This design was run with modified .lib files in place of the original ASAP7 PDK's. Gate delays, capacitances and power were changed (see the excerpt below), so these are not the results of the original ASAP7. The PDK's .lef, .gds and wire RC files are unchanged.

===== src/rtl/common_types_pkg.sv =====
// Shared types for the memory subsystem: RAM sequencing states, arbiter
// grant encoding and the common 32-bit word type.
`timescale 1ns/1ps
package common_types_pkg;

  typedef logic [31:0] word_t;
  typedef logic [3:0]  strobe_t;

  // Sequencing of the single shared RAM port.
  typedef enum logic [1:0] {
    RAM_IDLE,
    RAM_WAIT,
    RAM_DONE
  } ram_state_t;

  // Which requester owns the current RAM transaction.
  typedef enum logic {
    GRANT_I,
    GRANT_D
  } arb_grant_t;

  // Instruction fetches are always full-word reads.
  localparam strobe_t STROBE_ALL = 4'hF;

endpackage


===== src/rtl/mem_arbiter.sv =====
// mem_arbiter: shares one RAM port between an instruction-fetch read port
// and a data read/write port. One transaction at a time, always returning
// through RAM_IDLE between transactions.
//
// Configuration macro MEM_ARBITER_RR_EN:
//   undefined - contention always goes to the data port.
//   defined   - contention alternates; the port not granted last wins.
`timescale 1ns/1ps
module mem_arbiter
  import common_types_pkg::*;
(
  input  logic        clk,
  input  logic        rst,

  // Instruction-fetch read port
  input  logic        i_req,
  input  word_t       i_addr,
  output word_t       i_rdata,
  output logic        i_done,

  // Data read/write port
  input  logic        d_req,
  input  logic        d_wen,
  input  logic [3:0]  d_strobe,
  input  word_t       d_addr,
  input  word_t       d_wdata,
  output word_t       d_rdata,
  output logic        d_done,

  // Shared RAM port
  output logic        ram_req,
  output logic        ram_wen,
  output logic [3:0]  ram_strobe,
  output word_t       ram_addr,
  output word_t       ram_wdata,
  input  word_t       ram_rdata,
  input  logic        ram_ready
);

  // FSM state and owner of the in-flight transaction. With round-robin
  // enabled, r_grant doubles as the last-grant history.
  ram_state_t r_state;
  arb_grant_t r_grant;

  // Request fields latched at grant time, held until the next grant.
  word_t      r_addr;
  strobe_t    r_strobe;
  word_t      r_wdata;

  // Registered RAM control and completion outputs.
  logic       r_ram_req;
  logic       r_ram_wen;
  logic       r_i_done;
  logic       r_d_done;

  // Single capture register shared by both read-data outputs.
  word_t      r_rdata;

  // Arbitration result, meaningful only while in RAM_IDLE.
  logic       w_any_req;
  arb_grant_t w_grant;

  // Choose the winner among the currently asserted requests.
  // NOTE: every variable written in always_comb gets a value on every path
  // (here, up-front defaults), otherwise synthesis infers a latch.
  always_comb begin
    w_any_req = i_req | d_req;
    w_grant   = GRANT_I;
    if (i_req && d_req) begin
`ifdef MEM_ARBITER_RR_EN
      w_grant = (r_grant == GRANT_D) ? GRANT_I : GRANT_D;
`else
      w_grant = GRANT_D;
`endif
    end else if (d_req) begin
      w_grant = GRANT_D;
    end
  end

  // Transaction sequencer: grant, hold RAM request until ready, pulse done.
  // NOTE: state registers use non-blocking (<=) so every flop samples the
  // pre-edge values; blocking (=) here would create order-dependent logic.
  always_ff @(posedge clk) begin
    if (rst) begin
      r_state   <= RAM_IDLE;
      r_grant   <= GRANT_I;
      r_addr    <= '0;
      r_strobe  <= '0;
      r_wdata   <= '0;
      r_ram_req <= 1'b0;
      r_ram_wen <= 1'b0;
      r_i_done  <= 1'b0;
      r_d_done  <= 1'b0;
      r_rdata   <= '0;
    end else begin
      // Done outputs are single-cycle pulses unless re-armed below.
      r_i_done <= 1'b0;
      r_d_done <= 1'b0;

      unique case (r_state)
        RAM_IDLE: begin
          if (w_any_req) begin
            r_grant   <= w_grant;
            r_ram_req <= 1'b1;
            if (w_grant == GRANT_D) begin
              r_addr    <= d_addr;
              r_ram_wen <= d_wen;
              r_strobe  <= d_strobe;
              r_wdata   <= d_wdata;
            end else begin
              // Fetches are full-word reads; write data keeps its last value.
              r_addr    <= i_addr;
              r_ram_wen <= 1'b0;
              r_strobe  <= STROBE_ALL;
            end
            r_state <= RAM_WAIT;
          end
        end

        RAM_WAIT: begin
          // Wait indefinitely for the RAM; writes capture too (unused data).
          if (ram_ready) begin
            r_rdata   <= ram_rdata;
            r_ram_req <= 1'b0;
            r_ram_wen <= 1'b0;
            r_i_done  <= (r_grant == GRANT_I);
            r_d_done  <= (r_grant == GRANT_D);
            r_state   <= RAM_DONE;
          end
        end

        RAM_DONE: begin
          r_state <= RAM_IDLE;
        end

        default: begin
          r_state <= RAM_IDLE;
        end
      endcase
    end
  end

  // Outputs come straight from registers.
  assign ram_req    = r_ram_req;
  assign ram_wen    = r_ram_wen;
  assign ram_strobe = r_strobe;
  assign ram_addr   = r_addr;
  assign ram_wdata  = r_wdata;
  assign i_done     = r_i_done;
  assign d_done     = r_d_done;
  assign i_rdata    = r_rdata;
  assign d_rdata    = r_rdata;

endmodule

===== config.mk =====
export PLATFORM = asap7
export DESIGN_NAME = mem_arbiter
export DESIGN_NICKNAME = d
export VERILOG_FILES = /design/src/rtl/common_types_pkg.sv /design/src/rtl/mem_arbiter.sv
export SDC_FILE = /design/constraint.sdc
export NUM_CORES = 1
export LEC_CHECK = 0
export BC_NLDM_LIB_FILES = /design/modified/asap7sc7p5t_AO_RVT_FF_nldm_211120.lib /design/modified/asap7sc7p5t_INVBUF_RVT_FF_nldm_220122.lib /design/modified/asap7sc7p5t_OA_RVT_FF_nldm_211120.lib /design/modified/asap7sc7p5t_SIMPLE_RVT_FF_nldm_211120.lib /design/modified/asap7sc7p5t_SEQ_RVT_FF_nldm_220123.lib
export BUFFER_PORTS_ARGS = -buffer_cell BUFx2_ASAP7_75t_R
export CAP_MARGIN = 20
export CELL_PAD_IN_SITES_DETAIL_PLACEMENT = 1
export CELL_PAD_IN_SITES_GLOBAL_PLACEMENT = 1
export CORE_UTILIZATION = 25
export CORNER = BC
export DETAILED_ROUTE_END_ITERATION = 12
export PLACE_DENSITY_LB_ADDON = 0.1
export SLEW_MARGIN = 25
export SYNTH_ARGS = -nofsm -noshare
export SYNTH_HDL_FRONTEND = slang
export SYNTH_SLANG_ARGS = --single-unit

===== constraint.sdc =====
# times in ps, capacitances in fF
create_clock -name clk -period 750 [get_ports clk]
set_input_delay 112.5 -clock clk [delete_from_list [all_inputs] [get_ports clk]]
set_output_delay 112.5 -clock clk [all_outputs]
set_load 1 [all_outputs]

===== asap7_excerpts/config.mk =====
# Some lines of asap7/config.mk
# The design's config.mk overrides what is set with ?=.
export DONT_USE_CELLS          = *x1p*_ASAP7* *xp*_ASAP7*
export DONT_USE_CELLS          += SDF* ICG*
export IO_PLACER_H             ?= M4
export IO_PLACER_V             ?= M5
export PLACE_DENSITY ?= 0.60
export MIN_ROUTING_LAYER       ?= M2
export MIN_CLK_ROUTING_LAYER   ?= M4
export MAX_ROUTING_LAYER       ?= M7

===== asap7_excerpts/tech.lef =====
# Some lines of asap7/lef/asap7_tech_1x_201209.lef
LAYER M1
  TYPE ROUTING ;
  DIRECTION VERTICAL ;
  PITCH 0.036 ;
  WIDTH 0.018 ;
END M1
LAYER M2
  TYPE ROUTING ;
  DIRECTION HORIZONTAL ;
  WIDTH 0.018 ;
  PITCH 0.045 0.036 ;
END M2
LAYER M3
  TYPE ROUTING ;
  DIRECTION VERTICAL ;
  PITCH 0.036 ;
  WIDTH 0.018 ;
END M3
LAYER M4
  TYPE ROUTING ;
  DIRECTION HORIZONTAL ;
  PITCH 0.048 ;
  WIDTH 0.024 ;
END M4
LAYER M5
  TYPE ROUTING ;
  DIRECTION VERTICAL ;
  PITCH 0.048 ;
  WIDTH 0.024 ;
END M5
LAYER M6
  TYPE ROUTING ;
  DIRECTION HORIZONTAL ;
  PITCH 0.064 ;
  WIDTH 0.032 ;
END M6
LAYER M7
  TYPE ROUTING ;
  DIRECTION VERTICAL ;
  PITCH 0.064 ;
  WIDTH 0.032 ;
  TYPE ROUTING ;
  DIRECTION VERTICAL ;
END M7
# Some lines of asap7/lef/asap7sc7p5t_28_R_1x_220121a.lef
SITE asap7sc7p5t
  CLASS CORE ;
  SIZE 0.054 BY 0.270 ;
END asap7sc7p5t

===== asap7_excerpts/setRC.tcl =====
# Some lines of asap7/setRC.tcl
# kohm/um and fF/um, for estimates until the routed wires are extracted.
set_layer_rc -layer M2 -resistance 4.62311E-02 -capacitance 1.84542E-01
set_layer_rc -layer M3 -resistance 3.63251E-02 -capacitance 1.53955E-01
set_layer_rc -layer M4 -resistance 2.03083E-02 -capacitance 1.89434E-01
set_layer_rc -layer M5 -resistance 1.93005E-02 -capacitance 1.71593E-01
set_layer_rc -layer M6 -resistance 1.18619E-02 -capacitance 1.76146E-01
set_layer_rc -layer M7 -resistance 1.25311E-02 -capacitance 1.47030E-01
set_wire_rc -signal -resistance 3.23151E-02 -capacitance 1.73323E-01
set_wire_rc -clock -resistance 5.13971E-02 -capacitance 1.44549E-01

===== asap7_excerpts/modified/cells.lib =====
/* Modified .lib (not the original ASAP7 values) */
/* Excerpt of the modified library that the flow read. It holds, for a selection of cell families,
   the type with the most total area after synthesis of the first run. Some cells of the worst setup
   path after layout of the first run are included. Some of that path's arcs have their delay table,
   with only the index points near the path's slews and loads. Further tables are examples, with
   their first few index points only. Units and nominal conditions, the same in each file, are given
   once. Other cells, attributes and tables are omitted. */
/* /design/modified/asap7sc7p5t_AO_RVT_FF_nldm_211120.lib (modified) */
library (asap7sc7p5t_AO_RVT_FF_nldm_211120) {
  delay_model : table_lookup;
  capacitive_load_unit (1,ff);
  leakage_power_unit : "1pW";
  time_unit : "1ps";
  voltage_unit : "1V";
  nom_voltage : 0.77;
  lu_table_template (delay_template_7x7_x1) {
    variable_1 : input_net_transition;
    variable_2 : total_output_net_capacitance;
  }
  cell (AOI211x1_ASAP7_75t_R) {
    area : 0.17496;
    leakage_power () {
      value : 47.9252;
    }
    pin (Y) {
      direction : output;
      function : "(!A1 * !B * !C) + (!A2 * !B * !C)";
      timing () {
        related_pin : "A1";
        timing_sense : negative_unate;
        timing_type : combinational;
        cell_rise (delay_template_7x7_x1) {
          index_1 ("5, 10, 20");
          index_2 ("0.72, 1.44");
          values ( \
            "10.5893, 13.6203", \
            "11.7451, 14.7901", \
            "13.4508, 16.7184" \
          );
        }
      }
    }
    pin (A1) {
      direction : input;
      capacitance : 0.805878;
    }
    pin (A2) {
      direction : input;
      capacitance : 0.87736;
    }
    pin (B) {
      direction : input;
      capacitance : 0.858064;
    }
    pin (C) {
      direction : input;
      capacitance : 0.932518;
    }
  }
}
/* /design/modified/asap7sc7p5t_INVBUF_RVT_FF_nldm_220122.lib (modified) */
library (asap7sc7p5t_INVBUF_RVT_FF_nldm_211120) {
  lu_table_template (delay_template_7x7_x1) {
    variable_1 : input_net_transition;
    variable_2 : total_output_net_capacitance;
  }
  power_lut_template (power_template_7x7_x1) {
    variable_1 : input_transition_time;
    variable_2 : total_output_net_capacitance;
  }
  cell (BUFx16f_ASAP7_75t_R) {
    area : 0.32076;
    pin (Y) {
      direction : output;
      function : "A";
      timing () {
        related_pin : "A";
        timing_sense : positive_unate;
        timing_type : combinational;
        cell_rise (delay_template_7x7_x1) {
          index_1 ("20, 40, 80");
          index_2 ("23.04, 46.08");
          values ( \
            "38.0387, 46.4176", \
            "45.2099, 53.7632", \
            "54.6758, 63.3362" \
          );
        }
      }
    }
    pin (A) {
      direction : input;
      capacitance : 2.02605;
    }
  }
  cell (BUFx2_ASAP7_75t_R) {
    area : 0.0729;
    leakage_power () {
      value : 64.3642;
    }
    pin (Y) {
      direction : output;
      function : "A";
      internal_power () {
        related_pin : "A";
        rise_power (power_template_7x7_x1) {
          index_1 ("5, 10");
          index_2 ("1.44, 2.88, 5.76");
          values ( \
            "0.175739, 0.183759, 0.192272", \
            "0.170479, 0.177462, 0.185566" \
          );
        }
      }
    }
    pin (A) {
      direction : input;
      capacitance : 0.450093;
    }
  }
  cell (BUFx3_ASAP7_75t_R) {
    area : 0.08748;
    pin (Y) {
      direction : output;
      function : "A";
      timing () {
        related_pin : "A";
        timing_sense : positive_unate;
        timing_type : combinational;
        cell_rise (delay_template_7x7_x1) {
          index_1 ("40, 80, 160");
          index_2 ("5.76, 11.52");
          values ( \
            "41.6247, 50.8912", \
            "49.9432, 59.2451", \
            "60.6476, 69.9278" \
          );
        }
      }
    }
    pin (A) {
      direction : input;
      capacitance : 0.54094;
    }
  }
  cell (INVx1_ASAP7_75t_R) {
    area : 0.04374;
    leakage_power () {
      value : 51.5336;
    }
    pin (Y) {
      direction : output;
      function : "!A";
      timing () {
        related_pin : "A";
        timing_sense : negative_unate;
        timing_type : combinational;
        cell_rise (delay_template_7x7_x1) {
          index_1 ("5, 10, 20");
          index_2 ("0.72, 1.44");
          values ( \
            "9.57539, 13.2163", \
            "12.3003, 16.3167", \
            "16.1566, 21.4916" \
          );
        }
      }
    }
    pin (A) {
      direction : input;
      capacitance : 0.499113;
    }
  }
}
/* /design/modified/asap7sc7p5t_OA_RVT_FF_nldm_211120.lib (modified) */
library (asap7sc7p5t_OA_RVT_FF_nldm_211120) {
  lu_table_template (delay_template_7x7_x1) {
    variable_1 : input_net_transition;
    variable_2 : total_output_net_capacitance;
  }
  power_lut_template (power_template_7x7_x1) {
    variable_1 : input_transition_time;
    variable_2 : total_output_net_capacitance;
  }
  cell (OA211x2_ASAP7_75t_R) {
    area : 0.11664;
    leakage_power () {
      value : 84.5999;
    }
    pin (Y) {
      direction : output;
      function : "(A1 * B * C) + (A2 * B * C)";
      internal_power () {
        related_pin : "C";
        when : "(!A1 * A2 * B)";
        rise_power (power_template_7x7_x1) {
          index_1 ("5, 10, 20");
          index_2 ("1.44, 2.88");
          values ( \
            "0.22494, 0.23082", \
            "0.222854, 0.228535", \
            "0.220265, 0.225065" \
          );
        }
      }
    }
    pin (A1) {
      direction : input;
      capacitance : 0.378816;
    }
    pin (A2) {
      direction : input;
      capacitance : 0.399293;
    }
    pin (B) {
      direction : input;
      capacitance : 0.305912;
    }
    pin (C) {
      direction : input;
      capacitance : 0.313083;
    }
  }
  cell (OA21x2_ASAP7_75t_R) {
    area : 0.10206;
    pin (Y) {
      direction : output;
      function : "(A1 * B) + (A2 * B)";
      timing () {
        related_pin : "A2";
        timing_sense : positive_unate;
        timing_type : combinational;
        cell_rise (delay_template_7x7_x1) {
          index_1 ("20, 40");
          index_2 ("1.44, 2.88");
          values ( \
            "25.8872, 29.2806", \
            "30.8851, 34.3671" \
          );
        }
      }
    }
    pin (A1) {
      direction : input;
      capacitance : 0.43285;
    }
    pin (A2) {
      direction : input;
      capacitance : 0.453943;
    }
    pin (B) {
      direction : input;
      capacitance : 0.445425;
    }
  }
}
/* /design/modified/asap7sc7p5t_SIMPLE_RVT_FF_nldm_211120.lib (modified) */
library (asap7sc7p5t_SIMPLE_RVT_FF_nldm_250407) {
  lu_table_template (delay_template_7x7) {
    variable_1 : input_net_transition;
    variable_2 : total_output_net_capacitance;
  }
  cell (AND3x1_ASAP7_75t_R) {
    area : 0.08748;
    cell_leakage_power : 51.5858;
    leakage_power () {
      value : 51.5858;
    }
    pin (Y) {
      direction : output;
      function : "(A * B * C)";
      timing () {
        related_pin : "A";
        timing_sense : positive_unate;
        timing_type : combinational;
        cell_rise (delay_template_7x7) {
          index_1 ("5, 10, 20");
          index_2 ("0.72, 1.44");
          values ( \
            "31.9085, 37.0944", \
            "34.4523, 39.6094", \
            "39.4947, 44.6789" \
          );
        }
      }
    }
    pin (A) {
      direction : input;
      capacitance : 0.614123;
    }
    pin (B) {
      direction : input;
      capacitance : 0.5757;
    }
    pin (C) {
      direction : input;
      capacitance : 0.606692;
    }
  }
  cell (NAND2x1_ASAP7_75t_R) {
    area : 0.08748;
    cell_leakage_power : 99.311;
    leakage_power () {
      value : 99.311;
    }
    pin (Y) {
      direction : output;
      function : "(!A) + (!B)";
    }
    pin (A) {
      direction : input;
      capacitance : 1.13293;
    }
    pin (B) {
      direction : input;
      capacitance : 1.13458;
    }
  }
  cell (NAND3x2_ASAP7_75t_R) {
    area : 0.2916;
    pin (Y) {
      direction : output;
      function : "(!A) + (!B) + (!C)";
      timing () {
        related_pin : "C";
        timing_sense : negative_unate;
        timing_type : combinational;
        cell_rise (delay_template_7x7) {
          index_1 ("40, 80, 160");
          index_2 ("1.44, 2.88");
          values ( \
            "43.2003, 48.6738", \
            "59.3617, 66.5611", \
            "84.451, 93.3599" \
          );
        }
      }
    }
    pin (A) {
      direction : input;
      capacitance : 3.03565;
    }
    pin (B) {
      direction : input;
      capacitance : 2.96199;
    }
    pin (C) {
      direction : input;
      capacitance : 2.74817;
    }
  }
  cell (NOR2x1_ASAP7_75t_R) {
    area : 0.08748;
    cell_leakage_power : 44.9554;
    leakage_power () {
      value : 44.9554;
    }
    pin (Y) {
      direction : output;
      function : "(!A * !B)";
      timing () {
        related_pin : "A";
        timing_sense : negative_unate;
        timing_type : combinational;
        cell_rise (delay_template_7x7) {
          index_1 ("5, 10, 20");
          index_2 ("0.72, 1.44, 2.88");
          values ( \
            "7.82545, 10.0042, 14.2655", \
            "9.23107, 11.4793, 15.762", \
            "11.042, 13.7225, 18.4812" \
          );
        }
      }
    }
    pin (A) {
      direction : input;
      capacitance : 0.893341;
    }
    pin (B) {
      direction : input;
      capacitance : 0.905436;
    }
  }
  cell (OR4x1_ASAP7_75t_R) {
    area : 0.10206;
    cell_leakage_power : 70.3388;
    leakage_power () {
      value : 70.3388;
    }
    pin (Y) {
      direction : output;
      function : "(A) + (B) + (C) + (D)";
      timing () {
        related_pin : "A";
        timing_sense : positive_unate;
        timing_type : combinational;
        cell_rise (delay_template_7x7) {
          index_1 ("5, 10, 20");
          index_2 ("0.72, 1.44, 2.88");
          values ( \
            "15.6071, 18.8296, 24.873", \
            "17.8371, 21.0634, 27.1245", \
            "20.911, 24.2017, 30.3144" \
          );
        }
      }
    }
    pin (A) {
      direction : input;
      capacitance : 0.486128;
    }
    pin (B) {
      direction : input;
      capacitance : 0.454097;
    }
    pin (C) {
      direction : input;
      capacitance : 0.453127;
    }
    pin (D) {
      direction : input;
      capacitance : 0.466528;
    }
  }
}
/* /design/modified/asap7sc7p5t_SEQ_RVT_FF_nldm_220123.lib (modified) */
library (asap7sc7p5t_SEQ_RVT_FF_nldm_220123) {
  lu_table_template (delay_template_7x7) {
    variable_1 : input_net_transition;
    variable_2 : total_output_net_capacitance;
  }
  power_lut_template (passive_power_template_7x1) {
    variable_1 : input_transition_time;
  }
  cell (DFFHQNx1_ASAP7_75t_R) {
    area : 0.2916;
    leakage_power () {
      value : 119.051;
    }
    pin (QN) {
      direction : output;
      function : "IQN";
    }
    pin (CLK) {
      direction : input;
      capacitance : 0.53245;
      internal_power () {
        when : "(!D * !QN)";
        fall_power (passive_power_template_7x1) {
          index_1 ("5, 10, 20");
          values ( \
            "0.620447, 0.615439, 0.610982" \
          );
        }
      }
    }
    pin (D) {
      direction : input;
      capacitance : 0.633777;
    }
    ff (IQN,IQNN) {
      clocked_on : "CLK";
      next_state : "!D";
    }
  }
  cell (DFFHQNx2_ASAP7_75t_R) {
    area : 0.30618;
    pin (QN) {
      direction : output;
      function : "IQN";
      timing () {
        related_pin : "CLK";
        timing_sense : non_unate;
        timing_type : rising_edge;
        cell_fall (delay_template_7x7) {
          index_1 ("40, 80, 160");
          index_2 ("23.04, 46.08");
          values ( \
            "129.904, 173.302", \
            "137.892, 181.341", \
            "148.12, 191.521" \
          );
        }
      }
    }
    pin (CLK) {
      direction : input;
      capacitance : 0.532398;
    }
    pin (D) {
      direction : input;
      capacitance : 0.633984;
    }
    ff (IQN,IQNN) {
      clocked_on : "CLK";
      next_state : "!D";
    }
  }
}

(results with the modified .lib)
# The excerpt's cells in the synthesized netlist of the first run
# synth_cell_usage
lib_cell,count,total_area_um2
DFFHQNx1,107,31.201
OA211x2,98,11.431
BUFx2,102,7.436
INVx1,139,6.080
AOI211x1,32,5.599
NAND2x1,64,5.599
OR4x1,32,3.266
OA21x2,11,1.123
AND3x1,4,0.350
BUFx3,4,0.350
NAND3x2,1,0.292
NOR2x1,3,0.262
other types (8),46,6.401
all cells,643,79.388

# Slew, load and delay along the final worst setup path of the first run
# Loads are pin plus wire capacitance. Wire resistance can move a delay away from a plain table lookup.
# layout_path_start
path_kind,reg2reg
launch_clk_at_ps,88.4
# layout_path_arcs
lib_cell,arc,edges,wire_delay_in_ps,input_slew_ps,load_fF,arc_delay_ps,t_out_ps
DFFHQNx2,CLK -> QN,rise -> fall,0.0,40.5,26.67,130.4,218.8
NAND3x2,C -> Y,fall -> rise,2.8,134.2,0.65,71.8,293.4
BUFx3,A -> Y,rise -> rise,0.1,65.3,10.83,52.8,346.3
BUFx16f,A -> Y,rise -> rise,4.5,49.5,26.71,47.1,397.9
BUFx16f,A -> Y,rise -> rise,6.0,37.2,26.73,43.1,447.0
OA21x2,A2 -> Y,rise -> rise,7.5,39.4,0.60,28.7,483.2
OA21x2,B -> Y,rise -> rise,0.1,12.1,0.69,21.7,505.0
# layout_path_end
t_arrival_ps,505.0
t_required_ps,824.9
slack_ps,319.9

(results with the modified .lib)
==> results of run 1 <==
-- power by group through the flow --
stage | Sequential (mW) | Combinational (mW) | Clock [mW]
2_1_floorplan | 0.221 | 0.0908 | 0
3_3_place_gp | 0.225 | 0.114 | 0
3_5_place_dp | 0.225 | 0.113 | 0
4_1_cts | 0.218 | 0.114 | 0.127
5_1_grt | 0.220 | 0.119 | 0.134
6_report | 0.218 | 0.111 | 0.123
-- layer usage --
metal / wire [um] / part of all wire, % / up-vias
M6: 0 / 0 / 0
M3: 825 / 40 / 372
M5: 163 / 7.9 / 0
M4: 258 / 13 / 161
M7: 0 / 0 / -
M1: - / - / 2280
M2: 806 / 39 / 2777
-- placed cells by master, fill, tap and decap left out, types with 2 or more instances in the layout --
master,n
AOI211x1,32
BUFx16f,3
NOR2x1,3
INVx2,3
BUFx2,273
INVx1,137
BUFx4,9
INVx3,3
OA21x2,11
OR3x1,2
INVx8,2
OA211x2,98
AND3x1,4
BUFx3,3
DFFHQNx1,106
OR4x1,32
NAND2x1,64
-- final timing paths --
| check | start | endpoint | slack (ps) | depth (start not counted) |
|---|---|---|---|---|
| worst max-delay path | r_state[0] | ram_strobe[0] | 320 | 6 |
| worst min-delay path | d_wdata[23] | ram_wdata[23] | 46 | 2 |
| worst max register to register | r_state[0] | ram_strobe[0] | 320 | 6 |
| worst min register to register | ram_addr[7] | ram_addr[7] | 60 | 1 |
-- state kept, by name, summed over array words and instances, names as in the netlist --
name,flops
r_grant,1
ram_strobe,4
ram_addr,32
ram_wen,1
ram_req,1
ram_wdata,32
d_rdata,32
r_state,2
d_done,1
i_done,1
-- synthesized netlist by cell type (all sizes together) --
cell type	count	area (um^2)
AND2	1	0.0875
BUF	145	13.4
NAND3	1	0.292
OR3	2	0.175
OA21	11	1.12
OR4	32	3.27
AOI211	32	5.60
INV	141	6.20
DFFHQN	107	31.2
OA31	1	0.219
AND3	5	0.554
OA211	98	11.4
NAND2	64	5.60
NOR2	3	0.262
-- area by class of cell --
| type | count | area (um^2) | share of cell area, % |
|---|---|---|---|
| clock buffers | 10 | 1.36 | 1.45 |
| well taps | 130 | 3.79 | 4.07 |
| multi-input cells | 250 | 28.6 | 30.7 |
| clock inverters | 6 | 0.875 | 0.939 |
| repair buffers | 279 | 21.1 | 22.7 |
| inverters | 141 | 6.24 | 6.69 |
| flip-flops and latches | 107 | 31.2 | 33.5 |
-- cell families (layout without fill, tap and decap cells) --
logic type | count (synthesis) | after routing
simple gates | 108 | 108
compound gates | 142 | 142
buf+inv | 286 | 436
flops | 107 | 107
-- through the flow --
step / instance area [um^2] / utilization, % / std cells / setup WS [ps] / hold WS, ps
2_1_floorplan: 79.4 / - / 643 / 422 / 54.3
3_3_place_gp: 90.0 / 28.9 / 904 / 182 / 55.9
3_5_place_dp: 91.0 / 29.2 / 907 / 280 / 55.7
4_1_cts: 93.2 / 29.9 / 923 / 323 / 41.3
5_1_grt: 93.2 / 29.9 / 923 / 304 / 37.1
6_report: 93.2 / 29.9 / 923 / 320 / 45.8
==> results.md, run 1 <==
- Status: completed
- Adder-cell share of the synthesized area: 0%
- Final Slew Violations: 0
- CP max stage cell: DFFHQNx2
- GRT Total Usage: 6.26%
- Seq/Total Area, Yosys: 39.3%
- Gate power share: 24.5%
- CP top delay family: buffers and inverters
- Total power: 452 uW
- Clk pwr share: 27.2%
- CTS buffer count: 9
- Die width: 19.8 um
- Post-synthesis compound-gate area fraction: 23.1%
- Placement Rows: 65
- Hold Buf Count CTS: 0
- Layout net count: 926
- Setup-failing EPs final: 0
- Seq pwr share: 48.3%
- CP Cell Sequence: NAND3x2, BUFx3, BUFx16f, BUFx16f, OA21x2, OA21x2
- Vias in the first global route: 5,668
- Startpoint class of the critical path: flop
- Final ANT Viol Nets: 0
- Fin. Hold Viols: 0
- Layout area overhead: 17.4%
- Largest family of logic cells by synthesized area: buffers and inverters
- Clk buf depth: 2
- Setup tns final: 0 ps
- Crit path buffers/inverters: 3
- GP Congestion: 0.530
- Period minus WS final: 430 ps
- Library cells used by synthesis: 20
- Die Ht: 19.8 um
- Period utilization: 57.3%
- Vias per cell: 6.06
- RSZ-0062 raised after global routing: no
- Core area: 312 um^2
- Int Pwr: 307 uW
- 1st-iter DRT viols: 116
- # IOs: 274
- Fmax: 2.33 GHz
- Initial Utilization: 25.5%
- Routed len/inst: 2.23 um
- Power per cell area: 4850 nW/um^2
- Clock root cell: BUFx4
- Full die area: 393 um^2
- Post-Syn Area: 79.4 um^2
- Max_cap viols: 0
- Switching share of power: 32.2%
- Post-Syn Instances: 643
- Grt ovf: 0
- Clk_skew: 5.26 ps
- M3 usage: 10.5%
- WP data arrival: 505 ps
- Fillcell total: 1,824
- XOR/XNOR share of the synthesized area: 0%
- Mapped Avg Cell Area: 0.123 um^2
- Post-CTS Setup Bufs: 0
- GR Util M2: 13.3%
- CP endpoint kind: flop
- WS Path Type: reg -> reg
- Switch Pwr: 145 uW
- Ys Warns: 1
- H-Tree Depth: 3
- WL final: 2.05 mm
- Slew headroom: 30.5%
- Worst min path class: in -> reg
- First-pass detailed-route iteration total: 4
- Worst-Skew Late Latency: 89 ps
- Register bit total from synthesis: 107
- First-pass GRT wire length: 3.07 mm
- VDD IR-drop max: 1220 uV
- GRT M4 Usage: 4.00%
- Post-Synthesis Net Count: 781
- Number of gates resized after CTS: 0
- CTS tree: done
- Post-synthesis simple-gate area fraction: 12.9%
- Worst slew pin tran: 222 ps
- DRC: 0
- Leakage power: 46.4 nW
- CP Data Required Time: 825 ps
- Share of post-route cells with drive strength above 1: 52.1%
- Worst-path fanout max: 37
- Ant. Diodes: 0
- HPWL after DPL: 1.55 mm
- IO Port Bufs: 273
- Clock Sinks: 107
- Crit path largest cell delay: 130 ps
- Top Usage Layer GRT: M2
- Clock slew at reported path FFs: 43 ps
- Vias after detailed routing: 5,590
- Pin count of the biggest net entering global routing: 53
Power figures use the tool's default switching activity.
==> inputs of run 2 (changes only) <==
==> constraint.sdc (replaced) <==
# times in ps, capacitances in fF
create_clock -name clk -period 365 [get_ports clk]
set_input_delay 54.75 -clock clk [delete_from_list [all_inputs] [get_ports clk]]
set_output_delay 54.75 -clock clk [all_outputs]
set_load 1 [all_outputs]
(results with the modified .lib)
==> run 2 against run 1 <==
  * Routed wire length grew 3.9%
  * Worst setup slack got worse by 270 ps
  * Critical path depth down 2
  * First-iteration DRC count down 15%
  * Largest power group unchanged
==> results.md, run 2 (synthesized netlist as in run 1, its figures left out) <==
- Clk buf depth: 2
- WP data arrival: 392 ps
- Most common cell after layout, fill and taps aside: BUFx2
- Vias after detailed routing: 5,967
- RSZ-0062 raised after global routing: no
- Period utilization: 86.9%
- WL M2: 816 um
- CP max stage cell: DFFHQNx1
- Post-CTS Setup Bufs: 0
- Fin worst setup slack: 47.7 ps
- RR Startpoint: r_state[0]
- Number of gates resized after CTS: 0
- Int Pwr: 628 uW
- WHS Endpoint: ram_addr[15]
- Placement Rows: 65
- Post-DP Area: 91.0 um^2
- Worst min path class: in -> reg
- Pre-CTS WS: 72.3 ps
- Reg-to-reg slack, setup: 48 ps
- Layout area overhead: 24.6%
- Switch Pwr: 300 uW
- Ant. Diodes: 0
- Setup tns final: 0 ps
- Commonest non-fill, non-tap cells in the layout: 346 x BUFx2, 138 x INVx1, 107 x DFFHQNx1
- Switching share of power: 32.3%
- Clock root cell: BUFx4
- Period minus WS final: 317 ps
- Vias per cell: 5.96
- GP Congestion: 0.542
- WL final: 2.14 mm
- Final Non-Filler Cells: 1,001
- Power per cell area: 9390 nW/um^2
- Gate power share: 26.2%
- Worst-Skew Late Latency: 88 ps
- 1st-iter DRT viols: 99
- Startpoint class of the critical path: flop
- Worst hold path stage count: 4
- Crit path largest cell delay: 85 ps
- Final Slew Violations: 0
- Worst reg-to-reg path cell count: 4
- GRT Total Usage: 6.46%
- WS Path Type: reg -> reg
- Initial Utilization: 25.5%
- Clk_skew: 5.00 ps
- CP endpoint kind: flop
- Core area: 312 um^2
- Worst slew pin tran: 182 ps
- Seq pwr share: 47.9%
- Final ANT Viol Nets: 0
- Setup-failing EPs final: 0
- M4 wire len: 261 um
- CP Cell Sequence: NAND3x2, BUFx6f, OA21x2, OA21x2
- Layout net count: 1,004
- Worst-path fanout max: 68
- CP Data Required Time: 439 ps
- Final non-filler cell area: 98.9 um^2
- Fmax: 3.15 GHz
- First-pass detailed-route iteration total: 4
- DRC: 0
- IO Port Bufs: 273
- R2r endpoint: ram_strobe[1]
- VDD IR-drop max: 1510 uV
- Die Ht: 19.8 um
- H-Tree Depth: 3
- Clk pwr share: 25.9%
- Pin count of the biggest net entering global routing: 69
- HPWL after DPL: 1.56 mm
- Leakage power: 48.3 nW
- Grt ovf: 0
- Hold Startpoint: i_addr[15]
- First-pass GRT wire length: 3.19 mm
- Cell Count Post-Placement: 912
- Fin Hold WS: 5.99 ps
- Clock slew at reported path FFs: 40 ps
- Status: completed
- Routed wl M3: 913 um
- CTS buffer count: 9
- # IOs: 274
- Fin. Hold Viols: 0
- CTS tree: done
- Max_cap viols: 0
- Clock Sinks: 107
- Full die area: 393 um^2
- Die width: 19.8 um
- Slew headroom: 43.1%
- Most used cell along the critical path: OA21x2
- Routed len/inst: 2.13 um
- Vias in the first global route: 6,071
- Share of post-route cells with drive strength above 1: 56.1%
==> run 2: cell types whose count changed in the layout (fill, tap and decap cells not counted), moves of 2 or more <==
cell	previous run	this run
BUFx2	273	346
BUFx6f	0	5
BUFx3	3	7
BUFx16f	3	0
INVx3	3	1
INVx8	2	0
==> run 2: worst max-delay path, delay by kind of cell, from the launching register on <==
kind | cells | cell delay, ps
DFF | 1 | 85
and+or+nand+nor | 1 | 49
buffers and inverters | 1 | 57
AOI/OAI and AO/OA | 2 | 67
==> run 2: routing by layer <==
layer	track usage, %	vias to the layer above	share of wire (%)
M5	2.63	0	6.7
M3	11.6	377	43
M6	0	0	0
M4	4.23	152	12
M7	0	-	0
M1	-	2436	-
M2	13.4	3002	38
==> run 2: worst max path at each step <==
stage               start             to  slack, ps  cells after the start
2_1_floorplan  r_state[1]  ram_wdata[26]         82                      5
5_1_grt        r_state[1]   ram_addr[11]         35                      4
4_1_cts        r_state[1]    ram_addr[5]         65                      3
3_3_place_gp        d_req   ram_addr[25]         76                      6
3_5_place_dp        d_req    ram_addr[2]         72                      6
6_report       r_state[0]  ram_strobe[1]         48                      4
==> run 2: repair_timing <==
action / in CTS / in global routing
hold buffers: 51 / 22
setup endpoints to repair: 0 / 0
hold endpoints to repair: 51 / 21
==> run 2: layout make-up <==
cell class / instances / area, um^2
multi-input combinational: 250 / 28.6
clock inverter: 5 / 1.39
inverter: 141 / 6.21
timing repair buffer: 357 / 26.5
fill: 1842 / 213
clock buffer: 11 / 1.24
sequential: 107 / 31.2
tap: 130 / 3.79
==> run 2: metrics by stage <==
stage               power [mW]  utilization (%)
floorplan                0.641                -
global placement         0.690             29.2
detailed placement       0.691             29.2
CTS                      0.940             31.2
global route             0.974             31.7
finish                   0.929             31.7
==> run 2: power by group through the flow <==
stage	Clock, mW	Sequential (mW)	Combinational [mW]
CTS	0.251	0.445	0.244
global route	0.264	0.448	0.262
global placement	0	0.458	0.232
detailed placement	0	0.458	0.233
floorplan	0	0.455	0.187
finish	0.241	0.445	0.243
==> inputs of run 3 (changes only) <==
--- a/config.mk
+++ b/config.mk
@@ -10,6 +10,7 @@
 export CAP_MARGIN = 20
 export CELL_PAD_IN_SITES_DETAIL_PLACEMENT = 1
 export CELL_PAD_IN_SITES_GLOBAL_PLACEMENT = 1
+export CORE_MARGIN = 1.5
 export CORE_UTILIZATION = 25
 export CORNER = BC
 export DETAILED_ROUTE_END_ITERATION = 12
(results with the modified .lib)
==> run 3 against run 2 <==
  * Final cell count fell by 0.30%
  * Routed wire length grew 10%
  * Combinational power hardly changed
  * Global-route usage decreased by 0.13 points
  * Cell area decreased by 0.77%
  * Die area grew 10%
  * Worst setup slack got worse by 8.5 ps
  * Maximum frequency decreased by 2.6%
==> results.md, run 3 (synthesized netlist as in run 1, its figures left out) <==
- Status: completed
- Initial Utilization: 25.5%
- # IOs: 274
- CTS buffer count: 9
- WP data arrival: 398 ps
- Die Ht: 20.8 um
- Clock Sinks: 107
- RR Startpoint: r_state[0]
- Die width: 20.8 um
- Vias per cell: 6.10
- VDD IR-drop max: 2110 uV
- Fillcell total: 1,858
- Clock slew at reported path FFs: 44 ps
- 1st-iter DRT viols: 109
- Setup tns final: 0 ps
- DRC: 0
- Setup-failing EPs final: 0
- Leakage power: 48.1 nW
- CP Data Required Time: 437 ps
- R2r endpoint: ram_addr[1]
- Reg-to-reg slack, setup: 39 ps
- Share of post-route cells with drive strength above 1: 56.0%
- Full die area: 433 um^2
- Fin worst setup slack: 39.1 ps
- Crit path to: ram_addr[1]
- Core area: 312 um^2
- Final ANT Viol Nets: 0
- WL final: 2.36 mm
- Cell Count Post-Placement: 910
- Worst-Skew Late Latency: 89 ps
- Fin. Hold Viols: 0
- Final Non-Filler Cells: 998
- Startpoint class of the critical path: flop
- WS Path Type: reg -> reg
- Worst-path fanout max: 24
- GRT Total Usage: 6.32%
- Grt ovf: 0
- CP endpoint kind: flop
- Clk buf depth: 2
- Routed len/inst: 2.36 um
- Fmax: 3.07 GHz
- Worst slew pin tran: 156 ps
- H-Tree Depth: 3
- Most common cell after layout, fill and taps aside: BUFx2
- Vias after detailed routing: 6,088
- Ant. Diodes: 0
- HPWL after DPL: 1.70 mm
- Pin count of the biggest net entering global routing: 69
- Power per cell area: 9350 nW/um^2
- Clock root cell: BUFx4
- Worst reg-to-reg path cell count: 4
- Worst min path class: in -> reg
- Commonest non-fill, non-tap cells in the layout: 344 x BUFx2, 138 x INVx1, 107 x DFFHQNx1
- Pre-CTS WS: 30.0 ps
- CTS tree: done
- IO Port Bufs: 273
- RSZ-0062 raised after global routing: no
- GP Congestion: 0.534
- Period utilization: 89.3%
- Max_cap viols: 0
- Layout area overhead: 23.6%
- Clk_skew: 6.03 ps
- First-pass GRT wire length: 3.46 mm
- Fin Hold WS: 3.55 ps
- Layout net count: 1,001
- Critical Path Start: r_state[0]
- Number of gates resized after CTS: 0
- Final Slew Violations: 0
- Slew headroom: 51.2%
- Period minus WS final: 326 ps
- Placement Rows: 65
- First-pass detailed-route iteration total: 3
- Post-CTS Setup Bufs: 0
- Vias in the first global route: 6,218
run 3: routing by layer:
layer	routed length, um	share of wire, %	up-vias	GRT usage [%]
M1	-	-	2433	-
M2	919	39	3138	13.0
M3	973	41	362	11.2
M4	283	12	153	4.10
M5	177	7.5	2	2.92
M6	0	0	0	0
M7	0	0	-	0
run 3: per-stage QoR:
stage | util, % | cell area [um^2] | total power, mW
2_1_floorplan | - | 79.4 | 0.641
3_3_place_gp | 29.1 | 90.8 | 0.692
3_5_place_dp | 29.1 | 90.8 | 0.693
4_1_cts | 31.3 | 97.5 | 0.930
5_1_grt | 31.5 | 98.2 | 0.960
6_report | 31.5 | 98.2 | 0.918
run 3: power by group:
group	switching [mW]	internal, mW
Clock	0.168	0.0595
Sequential	0.0212	0.424
Combinational	0.118	0.127
run 3: layout make-up:
type | count | area [um^2] | area share, %
inverter | 141 | 6.21 | 6.33
clock inverter | 7 | 1.15 | 1.17
tap | 130 | 3.79 | 3.86
timing repair buffer | 353 | 26.2 | 26.6
sequential | 107 | 31.2 | 31.8
multi-input combinational | 251 | 28.7 | 29.3
clock buffer | 9 | 0.919 | 0.936
run 3: critical path, cell delays in order (launching register included):
cell and delay (ps):
DFFHQNx1 87, BUFx3 61, OA211x2 77, OA211x2 58, AOI211x1 14
run 3: what timing repair did:
action,4_1_cts,5_1_grt
endpoints found under the setup margin,0,1
endpoints found under the hold margin,58,8
hold buffers,63,8
run 3: how the worst min path moves through the flow:
stage / startpoint / endpoint / slack, ps / depth (start not counted)
finish: i_addr[8] / ram_addr[8] / 4 / 4
global route: d_addr[13] / ram_addr[13] / 0.08 / 4
CTS: d_addr[2] / ram_addr[2] / 0.2 / 4
detailed placement: ram_addr[27] / ram_addr[27] / 56 / 1
global placement: ram_addr[26] / ram_addr[26] / 56 / 1
floorplan: ram_addr[0] / ram_addr[0] / 54 / 1
